[src/rtl/gin_pkg.sv]
// Shared types for the GIN tag sequencer.
// Tag and data widths come from the XID_BITS / YID_BITS / DATA_BITS macros;
// defaults are provided here when the build does not set them.
`ifndef XID_BITS
`define XID_BITS 4
`endif
`ifndef YID_BITS
`define YID_BITS 4
`endif
`ifndef DATA_BITS
`define DATA_BITS 16
`endif

package gin_pkg;
    typedef enum logic [1:0] {IDLE, RUN, DRAIN, DONE} gin_seq_state_e;
    typedef logic [`XID_BITS-1:0] xid_t;
    typedef logic [`YID_BITS-1:0] yid_t;
endpackage

[src/rtl/gin_out_reg.sv]
// Single-entry valid/ready output register carrying {tag_y, tag_x, data}.
// A load always wins; otherwise a handshake empties the entry. Contents
// are held untouched while valid is high and ready is low.
module gin_out_reg #(
    parameter int W = 24
) (
    input  logic         clk,
    input  logic         rst,
    input  logic         load,
    input  logic [W-1:0] load_payload,
    input  logic         ready,
    output logic         valid,
    output logic [W-1:0] payload
);

    // Entry state: load new word, or drop the current one once taken downstream.
    always_ff @(posedge clk) begin
        if (rst) begin
            valid   <= 1'b0;
            payload <= '0;
        end else if (load) begin
            valid   <= 1'b1;
            payload <= load_payload;
        end else if (ready) begin
            valid   <= 1'b0;
        end
    end

endmodule

[src/rtl/gin_tag_sequencer.sv]
// GIN tag sequencer: stamps each accepted GLB word with (row, column) tags
// from a configured x/y/repeat loop nest and presents it on a registered
// valid/ready stream to the Y-bus.
// Optional build macro GIN_TAG_PERF_EN adds perf_stall / perf_starve counters.
module gin_tag_sequencer
    import gin_pkg::*;
#(
    parameter int XID_W  = `XID_BITS,
    parameter int YID_W  = `YID_BITS,
    parameter int REP_W  = 8,
    parameter int DATA_W = `DATA_BITS
) (
    input  logic              clk,
    input  logic              rst,
    input  logic              start,
    input  logic [XID_W-1:0]  cfg_x_base,
    input  logic [XID_W-1:0]  cfg_x_last,
    input  logic [YID_W-1:0]  cfg_y_base,
    input  logic [YID_W-1:0]  cfg_y_last,
    input  logic [REP_W-1:0]  cfg_rep_last,
    output logic              busy,
    output logic              done,
    input  logic              in_valid,
    input  logic [DATA_W-1:0] in_data,
    output logic              in_ready,
    output logic              out_valid,
    output logic [DATA_W-1:0] out_data,
    output logic [YID_W-1:0]  out_tag_y,
    output logic [XID_W-1:0]  out_tag_x,
    input  logic              out_ready
`ifdef GIN_TAG_PERF_EN
    ,
    output logic [31:0]       perf_stall,
    output logic [31:0]       perf_starve
`endif
);

    localparam int PW = YID_W + XID_W + DATA_W;

    gin_seq_state_e   state_q, state_d;
    logic [XID_W-1:0] x_base_q, x_last_q, x_cnt_q;
    logic [YID_W-1:0] y_base_q, y_last_q, y_cnt_q;
    logic [REP_W-1:0] rep_last_q, rep_cnt_q;
    logic             start_ok, accept, x_wrap, y_wrap, last_word;
    logic [PW-1:0]    load_payload, payload;

    assign start_ok  = start && (state_q == IDLE);
    assign in_ready  = (state_q == RUN) && (!out_valid || out_ready);
    assign accept    = in_valid && in_ready;
    assign x_wrap    = (x_cnt_q == x_last_q);
    assign y_wrap    = (y_cnt_q == y_last_q);
    assign last_word = x_wrap && y_wrap && (rep_cnt_q == rep_last_q);

    // Tags wrap modulo the tag width: base + count is simply truncated.
    assign load_payload = {y_base_q + y_cnt_q, x_base_q + x_cnt_q, in_data};
    assign {out_tag_y, out_tag_x, out_data} = payload;

    // State register.
    always_ff @(posedge clk) begin
        if (rst) state_q <= IDLE;
        else     state_q <= state_d;
    end

    // Sequence control: next state plus busy/done decode.
    always_comb begin
        state_d = state_q;
        busy    = 1'b0;
        done    = 1'b0;
        case (state_q)
            IDLE: begin
                if (start) state_d = RUN;
            end
            RUN: begin
                busy = 1'b1;
                if (accept && last_word) state_d = DRAIN;
            end
            DRAIN: begin
                busy = 1'b1;
                if (out_valid && out_ready) state_d = DONE;
            end
            DONE: begin
                done    = 1'b1;
                state_d = IDLE;
            end
            default: state_d = IDLE;
        endcase
    end

    // Configuration is captured only by a start seen in IDLE.
    always_ff @(posedge clk) begin
        if (rst) begin
            x_base_q   <= '0;
            x_last_q   <= '0;
            y_base_q   <= '0;
            y_last_q   <= '0;
            rep_last_q <= '0;
        end else if (start_ok) begin
            x_base_q   <= cfg_x_base;
            x_last_q   <= cfg_x_last;
            y_base_q   <= cfg_y_base;
            y_last_q   <= cfg_y_last;
            rep_last_q <= cfg_rep_last;
        end
    end

    // Loop nest: x innermost, then y, then repeat; advances on each accepted word.
    always_ff @(posedge clk) begin
        if (rst || start_ok) begin
            x_cnt_q   <= '0;
            y_cnt_q   <= '0;
            rep_cnt_q <= '0;
        end else if (accept) begin
            if (!x_wrap) begin
                x_cnt_q <= x_cnt_q + 1'b1;
            end else begin
                x_cnt_q <= '0;
                if (!y_wrap) begin
                    y_cnt_q <= y_cnt_q + 1'b1;
                end else begin
                    y_cnt_q   <= '0;
                    rep_cnt_q <= rep_cnt_q + 1'b1;
                end
            end
        end
    end

    gin_out_reg #(.W(PW)) u_out_reg (
        .clk          (clk),
        .rst          (rst),
        .load         (accept),
        .load_payload (load_payload),
        .ready        (out_ready),
        .valid        (out_valid),
        .payload      (payload)
    );

`ifdef GIN_TAG_PERF_EN
    function automatic logic [31:0] sat_inc(input logic [31:0] v);
        return (v == 32'hFFFF_FFFF) ? v : v + 32'd1;
    endfunction

    // Stall / starve counters, cleared by reset and by each accepted start.
    always_ff @(posedge clk) begin
        if (rst || start_ok) begin
            perf_stall  <= '0;
            perf_starve <= '0;
        end else begin
            if (out_valid && !out_ready)
                perf_stall <= sat_inc(perf_stall);
            if ((state_q == RUN) && !in_valid && !out_valid)
                perf_starve <= sat_inc(perf_starve);
        end
    end
`endif

endmodule

[config.mk]
export PLATFORM = asap7
export DESIGN_NAME = gin_tag_sequencer
export DESIGN_NICKNAME = d
export VERILOG_FILES = /design/src/rtl/gin_pkg.sv /design/src/rtl/gin_out_reg.sv /design/src/rtl/gin_tag_sequencer.sv
export SDC_FILE = /design/constraint.sdc
export NUM_CORES = 1
export LEC_CHECK = 0
export BUFFER_PORTS_ARGS = -buffer_cell BUFx4_ASAP7_75t_R
export CAP_MARGIN = 20
export CORE_MARGIN = 0.5
export CORE_UTILIZATION = 40
export CORNER = TC
export CTS_BUF_LIST = BUFx8_ASAP7_75t_R BUFx16f_ASAP7_75t_R
export DETAILED_ROUTE_END_ITERATION = 10
export MAX_ROUTING_LAYER = M5
export PLACE_DENSITY = 0.74
export SLEW_MARGIN = 20
export SYNTH_ARGS = -nofsm -noshare
export SYNTH_HDL_FRONTEND = slang
export SYNTH_SLANG_ARGS = --single-unit
[constraint.sdc]
# times in ps, capacitances in fF
create_clock -name clk -period 615 [get_ports clk]
set_clock_uncertainty 15 [all_clocks]
set_input_delay 153.75 -clock clk [delete_from_list [all_inputs] [get_ports clk]]
set_output_delay 153.75 -clock clk [all_outputs]
set_load 1 [all_outputs]
Word-level counts from Yosys, hierarchy flattened. Index checks and enable logic that the tools add are counted.

Flip-flop bits (word level): 67. Word-level logic and storage cells: 51.

Add/subtract/negate cells: 5. Equality and inequality tests: 9. Muxes and demuxes: 10. Reductions and logical operators: 16.

Operators by type and width (count): $add 4x1->4 const B (2); $add 4x4->4 (2); $add 8x1->8 const B (1); $eq 4x4->1 (2); $eq 8x8->1 (1); $mux 4 (2); $pmux 2 s4 (1); $logic_and 1x1->1 (7); $mux 2 (3); $reduce_and 3->1 (2); $eq 2x2->1 const B (2); $mux 1 (4); $ne 2x2->1 const B (2); $eq 2x1->1 const B (1); $logic_not 2->1 (1); $logic_or 1x1->1 (2); $ne 2x1->1 const B (1); $reduce_and 2->1 (1); $reduce_bool 2->1 (1); $reduce_or 2->1 (1); $logic_not 1->1 (1).

Longest topological paths before layout. Gate-level depths: netlist of the first run.

Word-level depth: 7. Depth in mapped cells: 7. Mapped depth without buffers: 6.

Hierarchy. A second synthesis of the first run with hierarchy kept.

Cells, all modules: 364. Area, all modules: 49.062 um2.

By module, submodules not included: gin_tag_sequencer (instances 1, cells an instance 232, area each 32.965 um2, sequential area each 12.247 um2); gin_out_reg (instances 1, cells an instance 132, area each 16.096 um2, sequential area each 7.290 um2).

Worst setup path before layout of the first run. No wires, ideal clock.

Path kind: input port to flip-flop. Start point: input port out_ready. End point: register state_q[0]. Library setup time: 6.8 ps. Arrival: 349.0 ps. Required time: 593.2 ps. Slack: 244.3 ps. Cell stages on the path: 6. Cells stage by stage: NOR2x1 OR4x1 BUFx3 OR3x2 OR3x1 OA211x2.

Cells in the longest elaborated chain, start to end: 6.

Ends and longest elaborated chain: start, declared (line gin_tag_sequencer.sv:30) `input logic out_ready`; $logic_or 1x1->1 (line gin_tag_sequencer.sv:48) `assign in_ready = (state_q == RUN) && (!out_valid || out_ready);`; $logic_and 1x1->1 (line gin_tag_sequencer.sv:48); $logic_and 1x1->1 (line gin_tag_sequencer.sv:49) `assign accept = in_valid && in_ready;`; $logic_and 1x1->1 (line gin_tag_sequencer.sv:75) `if (accept && last_word) state_d = DRAIN;`; $ne 2x1->1 (no source line); $reduce_and 3->1 (no source line) (*); end signal, assigned (line gin_tag_sequencer.sv:61) `else state_q <= state_d;`; end, declared (line gin_tag_sequencer.sv:40) `gin_seq_state_e state_q, state_d;`.

Every way passes the cells marked *; elsewhere a longest branch is shown, timed or not. A chain may end at the register's enable or synchronous reset.

Worst setup path in the final report of the first run.
Start point: input port out_ready. End point: output port in_ready.

Cells in the longest elaborated chain, start to end: 2.

Ends and longest elaborated chain: $logic_or 1x1->1 (line gin_tag_sequencer.sv:48); $logic_and 1x1->1 (line gin_tag_sequencer.sv:48); end, declared (line gin_tag_sequencer.sv:25) `output logic in_ready,`.

Every way passes these cells.

==> results_dict.tcl, run 1 <==
set metrics [dict create \
    count_of_unresolved_drc_violations_after_routing 0 \
    route.detailed.wl_per_inst_um 1.55 \
    yosysWarnings 1 \
    r2r_slack_ps 243 \
    placedCellCount 446 \
    power_density_nw_per_um2 5840 \
    holdPathStages 1 \
    dieArea_sq_um 133 \
    power.static_leakage_nw 49.9 \
    top_library_cells_by_usage_in_the_layout_fill_and_taps_aside "BUFx4_ASAP7_75t_R, DFFHQNx1_ASAP7_75t_R, NAND2x1_ASAP7_75t_R, OA211x2_ASAP7_75t_R, INVx1_ASAP7_75t_R" \
    register_area_sq_um 19.5 \
    antenna-diode-count 0 \
    tritoncts_num_sinks 67 \
    layout-drive-gt1-share_pct 47.2 \
    rsz_0062_raised_after_global_routing "false" \
    htree_levels 3 \
    place.detailed.hpwl_um 498 \
    postCtsSetupBuffers 0 \
    multi_input_comb_area_sq_um 21.3 \
    hold_class "reg -> reg" \
    total_power_draw_w 0.000321 \
    arrival_ps 247 \
    io_buffers 72 \
    max_slew.worst_pin.slew_ps 156 \
    timing.final.crit_share_pct 67.6 \
    final-instance-count-excl-fill 462 \
    clk_pin_slew_ps 15 \
    drv_slew 0 \
    crit_path_end_kind "output port" \
    grtUsageTotal_pct 9.00 \
    clock.fmax_mhz 2410 \
    fin_util_pct 51.0 \
    cts.root.buffer_cell "BUFx8_ASAP7_75t_R" \
    rows 38 \
    effective_utilization_at_floorplan_pct 41.2 \
    crit_required_ps 446 \
    ant_nets 0 \
    ys_ff_latch 67 \
    die_height_um 11.5 \
    fillCellCount 552 \
    start_kind "input pin" \
    report.final.setup_viol 0 \
    stdcell_area_sq_um 54.9 \
    grt_pass1_wl_mm 1.23 \
    cts_tree "done" \
    synthesized_net_count 365 \
    synth.yosys.seq_area_share_pct 44.2 \
    via_count 2855 \
    numCtsBuffers 9 \
    worst_slew_slack_as_a_fraction_of_its_limit_pct 51.2 \
    insertion_delay_ps 53 \
    cell_area_synth_sq_um 44.2 \
    route.detailed.vias_per_inst 6.18 \
    ir_worst_vdd_mv 2.16 \
    post_synth_num_cell_types 26 \
    finalWirelength_um 714 \
    layout.cells.most_common "BUFx4_ASAP7_75t_R" \
    placedInstanceArea_sq_um 52.3 \
    ios 73 \
    synth_cells 316 \
    globalplace.congestion 0.524 \
    core-area_sq_um 107 \
    cts.repair.resized 0 \
    global_route.overflow_total 0 \
    timing.setup.tns_ps 0 \
    reg2regPathDepth 5 \
    run_status "completed" \
    design.final.nets 430 \
    maxCapViolations 0 \
    tmin_final_ps 416 \
    cts_hold_buffers 0 \
    area_delta_synth_final_pct 24.0 \
    drt_first_iter_violations 83 \
    firstDrtPassIters 4 \
    grt_start_max_net_pins 51 \
    postSynthAreaPerCell_sq_um 0.140 \
    clock_path_buffers 2 \
    crit_fanout 3 \
    die-width_um 11.5 \
    grt_pass1_vias 2887 \
    category_of_the_critical_setup_timing_path "in -> out" \
    report.final.hold_viol_count 0 \
]
==> cell type report <==
type	instances	share of cell area, %
multi-input cells	191	38.8
flip-flops and latches	67	35.6
repair buffers	75	13.9
clock buffers	11	4.04
well taps	76	4.04
inverters	37	2.98
clock inverters	5	0.638
==> power breakdown <==
group | leakage, nW | total (W) | switching [W] | internal, W
registers | 15.0 | 0.000146 | 0.00000675 | 0.000140
logic | 31.4 | 0.0000491 | 0.0000183 | 0.0000307
clock network | 3.53 | 0.000125 | 0.0000506 | 0.0000745
total | 49.9 | 0.000321 | 0.0000757 | 0.000245
==> critical path: stages <==
cell and delay [ps]:
BUFx4_ASAP7_75t_R 24, OR2x2_ASAP7_75t_R 26, AND3x1_ASAP7_75t_R 18, BUFx4_ASAP7_75t_R 25
==> cells by family after synthesis <==
| kind of cell | Yosys count | synth area share, % |
|---|---|---|
| XOR/XNOR | 28 | 10.2 |
| flip-flops | 67 | 44.2 |
| adder cells (fa/ha/maj) | 4 | 1.85 |
| AND/OR/NAND/NOR | 95 | 19.3 |
| buffers and inverters | 58 | 7.68 |
| AO/OA/AOI/OAI | 64 | 16.8 |
==> routing by layer <==
| layer | GRT usage, % | wire, um | vias to the layer above |
|---|---|---|---|
| M3 | 13.0 | 326 | 121 |
| M4 | 2.39 | 45 | 36 |
| M7 | - | 0 | - |
| M1 | - | - | 1175 |
| M5 | 2.88 | 27 | 0 |
| M6 | - | 0 | 0 |
| M2 | 15.8 | 314 | 1523 |
==> synth_stat cells (all sizes together) <==
| master | n | area share, % |
|---|---|---|
| AND2 | 4 | 0.79 |
| AND3 | 10 | 2.0 |
| AND4 | 3 | 0.69 |
| AO21 | 1 | 0.20 |
| AOI21 | 3 | 0.79 |
| BUF | 21 | 4.0 |
| DFFHQN | 67 | 44 |
| FA | 4 | 1.8 |
| INV | 37 | 3.7 |
| NAND2 | 52 | 10 |
| NOR2 | 5 | 0.99 |
| OA21 | 1 | 0.23 |
| OA211 | 52 | 14 |
| OAI21 | 7 | 1.8 |
| OR2 | 4 | 0.79 |
| OR3 | 7 | 1.4 |
| OR4 | 8 | 1.8 |
| OR5 | 2 | 0.53 |
| XNOR2 | 4 | 1.5 |
| XOR2 | 24 | 8.7 |
==> registers in the layout (all words and copies together), names as in the netlist <==
name / flops
rep_cnt_q: 8
rep_last_q: 8
state_q: 2
u_out_reg.payload: 24
u_out_reg.valid: 1
x_base_q: 4
x_cnt_q: 4
x_last_q: 4
y_base_q: 4
y_cnt_q: 4
y_last_q: 4
==> final timing paths <==
kind	to	from
hold / removal	rep_cnt_q[6]	rep_cnt_q[6]
setup reg to reg	rep_cnt_q[1]	state_q[1]
setup / recovery	in_ready	out_ready
hold reg to reg	rep_cnt_q[6]	rep_cnt_q[6]
==> metrics by stage <==
stage,hold WS [ps],setup slack (ps)
after floorplan,40.7,244
after global placement,43.4,149
after detailed placement,45.4,142
after CTS,45.5,199
after global routing,47.0,194
final,44.8,199
Note: power is estimated with default switching activity, not from simulation.
==> inputs of run 2 (changes only) <==
--- a/config.mk
+++ b/config.mk
@@ -13,7 +13,7 @@
 export CTS_BUF_LIST = BUFx8_ASAP7_75t_R BUFx16f_ASAP7_75t_R
 export DETAILED_ROUTE_END_ITERATION = 10
 export MAX_ROUTING_LAYER = M5
-export PLACE_DENSITY = 0.74
+export PLACE_DENSITY = 0.76
 export SLEW_MARGIN = 20
 export SYNTH_ARGS = -nofsm -noshare
 export SYNTH_HDL_FRONTEND = slang
==> constraint.sdc (replaced) <==
# times in ps, capacitances in fF
create_clock -name clk -period 350 [get_ports clk]
set_clock_uncertainty 15 [all_clocks]
set_input_delay 87.5 -clock clk [delete_from_list [all_inputs] [get_ports clk]]
set_output_delay 87.5 -clock clk [all_outputs]
set_load 1 [all_outputs]
==> run 2 against run 1 <==
Against the previous run:
- critical path depth grew 1
- sequential power rose by 76%
- sequential share of layout area is 0.31 points lower
- final cell count increased by 1.5%
- clock-buffer cell count grew 1
- critical path type is now reg -> reg
- register-to-register slack worse by 210 ps
- global-route usage rose by 0.076 points
- hold slack got worse by 7.1 ps
- wire length rose by 2.2%
- first-iteration DRC count decreased by 51%
- setup slack got worse by 170 ps
- non-clock buffer count grew 7
==> results_dict.tcl, run 2 (synthesis gave the netlist of run 1 again) <==
set metrics [dict create \
    run_status "completed" \
    die-width_um 11.5 \
    critical_path.reg2reg.startpoint "y_cnt_q[2]" \
    critical_path.startpoint "y_cnt_q[2]" \
    regs_by_ff_count "u_out_reg.payload x24, rep_cnt_q x8, rep_last_q x8" \
    tmin_final_ps 320 \
    core-area_sq_um 107 \
    power.clock.fraction_pct 37.1 \
    io_buffers 72 \
    effective_utilization_at_floorplan_pct 41.2 \
    cts_hold_buffers 0 \
    antenna-diode-count 0 \
    die_height_um 11.5 \
    route.detailed.vias_per_inst 6.11 \
    whs_ps 37.6 \
    drt_first_iter_violations 41 \
    routed_m4_length_um 61 \
    ios 73 \
    area_delta_synth_final_pct 25.1 \
    worst_slew_slack_as_a_fraction_of_its_limit_pct 70.0 \
    arrival_ps 346 \
    rows 38 \
    finalWirelength_um 730 \
    category_of_the_critical_setup_timing_path "reg -> reg" \
    comb_power_share_pct 16.1 \
    via_count 2864 \
    grtUsageTotal_pct 9.07 \
    ir_worst_vdd_mv 3.62 \
    placedCellCount 453 \
    tritoncts_num_sinks 67 \
    report.final.hold_viol_count 0 \
    design.final.nets 437 \
    place.detailed.hpwl_um 528 \
    globalplace.congestion 0.533 \
    clock_path_buffers 2 \
    layout.cells.most_common "BUFx4_ASAP7_75t_R" \
    crit_required_ps 376 \
    ant_nets 0 \
    total_power_draw_w 0.000549 \
    timing.setup.tns_ps 0 \
    power.static_leakage_nw 50.7 \
    htree_levels 3 \
    rsz_0062_raised_after_global_routing "false" \
    cts.repair.resized 0 \
    maxCapViolations 0 \
    grt_start_max_net_pins 49 \
    power_density_nw_per_um2 9920 \
    p_int_w 0.000420 \
    hold_class "in -> reg" \
    crit_path_end_kind "register" \
    report.final.setup_viol 0 \
    length_of_routed_m3_wiring_um 337 \
    cts_tree "done" \
    timing.final.crit_share_pct 91.5 \
    drv_slew 0 \
    layout-drive-gt1-share_pct 48.1 \
    global_route.overflow_total 0 \
    postCtsSetupBuffers 0 \
    grt_pass1_vias 2921 \
    sw_frac_of_total_pct 23.5 \
    firstDrtPassIters 4 \
    share_seq_of_total_power_pct 46.7 \
    largest_register_ff_count 24 \
    min_from "rst" \
    route.detailed.wl_per_inst_um 1.56 \
    clock.fmax_mhz 3120 \
    max_slew.worst_pin.slew_ps 96.1 \
    insertion_delay_ps 53 \
    cts.root.buffer_cell "BUFx8_ASAP7_75t_R" \
    grt_pass1_wl_mm 1.24 \
    dieArea_sq_um 133 \
    top_register "u_out_reg.payload" \
    count_of_unresolved_drc_violations_after_routing 0 \
    clk_pin_slew_ps 14 \
    crit_fanout 10 \
    final-instance-count-excl-fill 469 \
    start_kind "register" \
    net-switching-power_w 0.000129 \
    numCtsBuffers 9 \
    drt-m2-wl_um 305 \
    top_library_cells_by_usage_in_the_layout_fill_and_taps_aside "BUFx4_ASAP7_75t_R, DFFHQNx1_ASAP7_75t_R, NAND2x1_ASAP7_75t_R, OA211x2_ASAP7_75t_R, INVx1_ASAP7_75t_R" \
]
[run 2: cell types whose count changed in the layout (fill, tap and decap cells not counted)]
| cell | delta |
|---|---|
| BUFx3_ASAP7_75t_R | +6 |
| BUFx8_ASAP7_75t_R | +3 |
| BUFx16f_ASAP7_75t_R | -2 |
| BUFx6f_ASAP7_75t_R | +1 |
| INVx3_ASAP7_75t_R | -1 |
[run 2: path summary, 6_finish.rpt]
kind	endpoint	cells past startpoint	slack, ps
setup / recovery	rep_cnt_q[1]	5	30
hold / removal	u_out_reg.valid	2	38
setup reg to reg	rep_cnt_q[1]	5	30
hold reg to reg	rep_cnt_q[6]	1	45
[run 2: per-layer routing]
layer,part of all wire (%),GRT usage (%)
M2,42,16.2
M3,46,13.0
M4,8.4,2.42
M5,3.6,2.63
M6,0,-
M7,0,-
[run 2: area by class of cell]
class | instances | area, sq um
clock buffer | 12 | 2.10
timing repair buffer | 82 | 8.28
clock inverter | 4 | 0.277
inverter | 37 | 1.63
tap | 76 | 2.22
multi-input combinational | 191 | 21.3
fill | 527 | 52.1
sequential | 67 | 19.5
[run 2: per-stage QoR]
step	worst slack (ps)	util (%)	instance area [sq um]
2_1_floorplan	45.5	-	44.2
3_3_place_gp	10.5	49.3	53.0
3_5_place_dp	7.99	49.3	53.0
4_1_cts	29.3	51.5	55.3
5_1_grt	22.4	51.5	55.3
6_report	29.7	51.5	55.3
[run 2: critical path, cell delays in order, from the launching register on]
cell	delay [ps]
DFFHQNx1_ASAP7_75t_R	72
XOR2x2_ASAP7_75t_R	38
OR4x1_ASAP7_75t_R	45
OR4x1_ASAP7_75t_R	71
XOR2x2_ASAP7_75t_R	47
AND2x2_ASAP7_75t_R	19
[run 2: power groups by stage]
stage          Clock (W)  Combinational (W)  Sequential, W
2_1_floorplan          0          0.0000611       0.000263
6_report        0.000204          0.0000887       0.000257
3_3_place_gp           0          0.0000881       0.000263
3_5_place_dp           0          0.0000889       0.000264
4_1_cts         0.000206          0.0000895       0.000257
5_1_grt         0.000213          0.0000936       0.000257
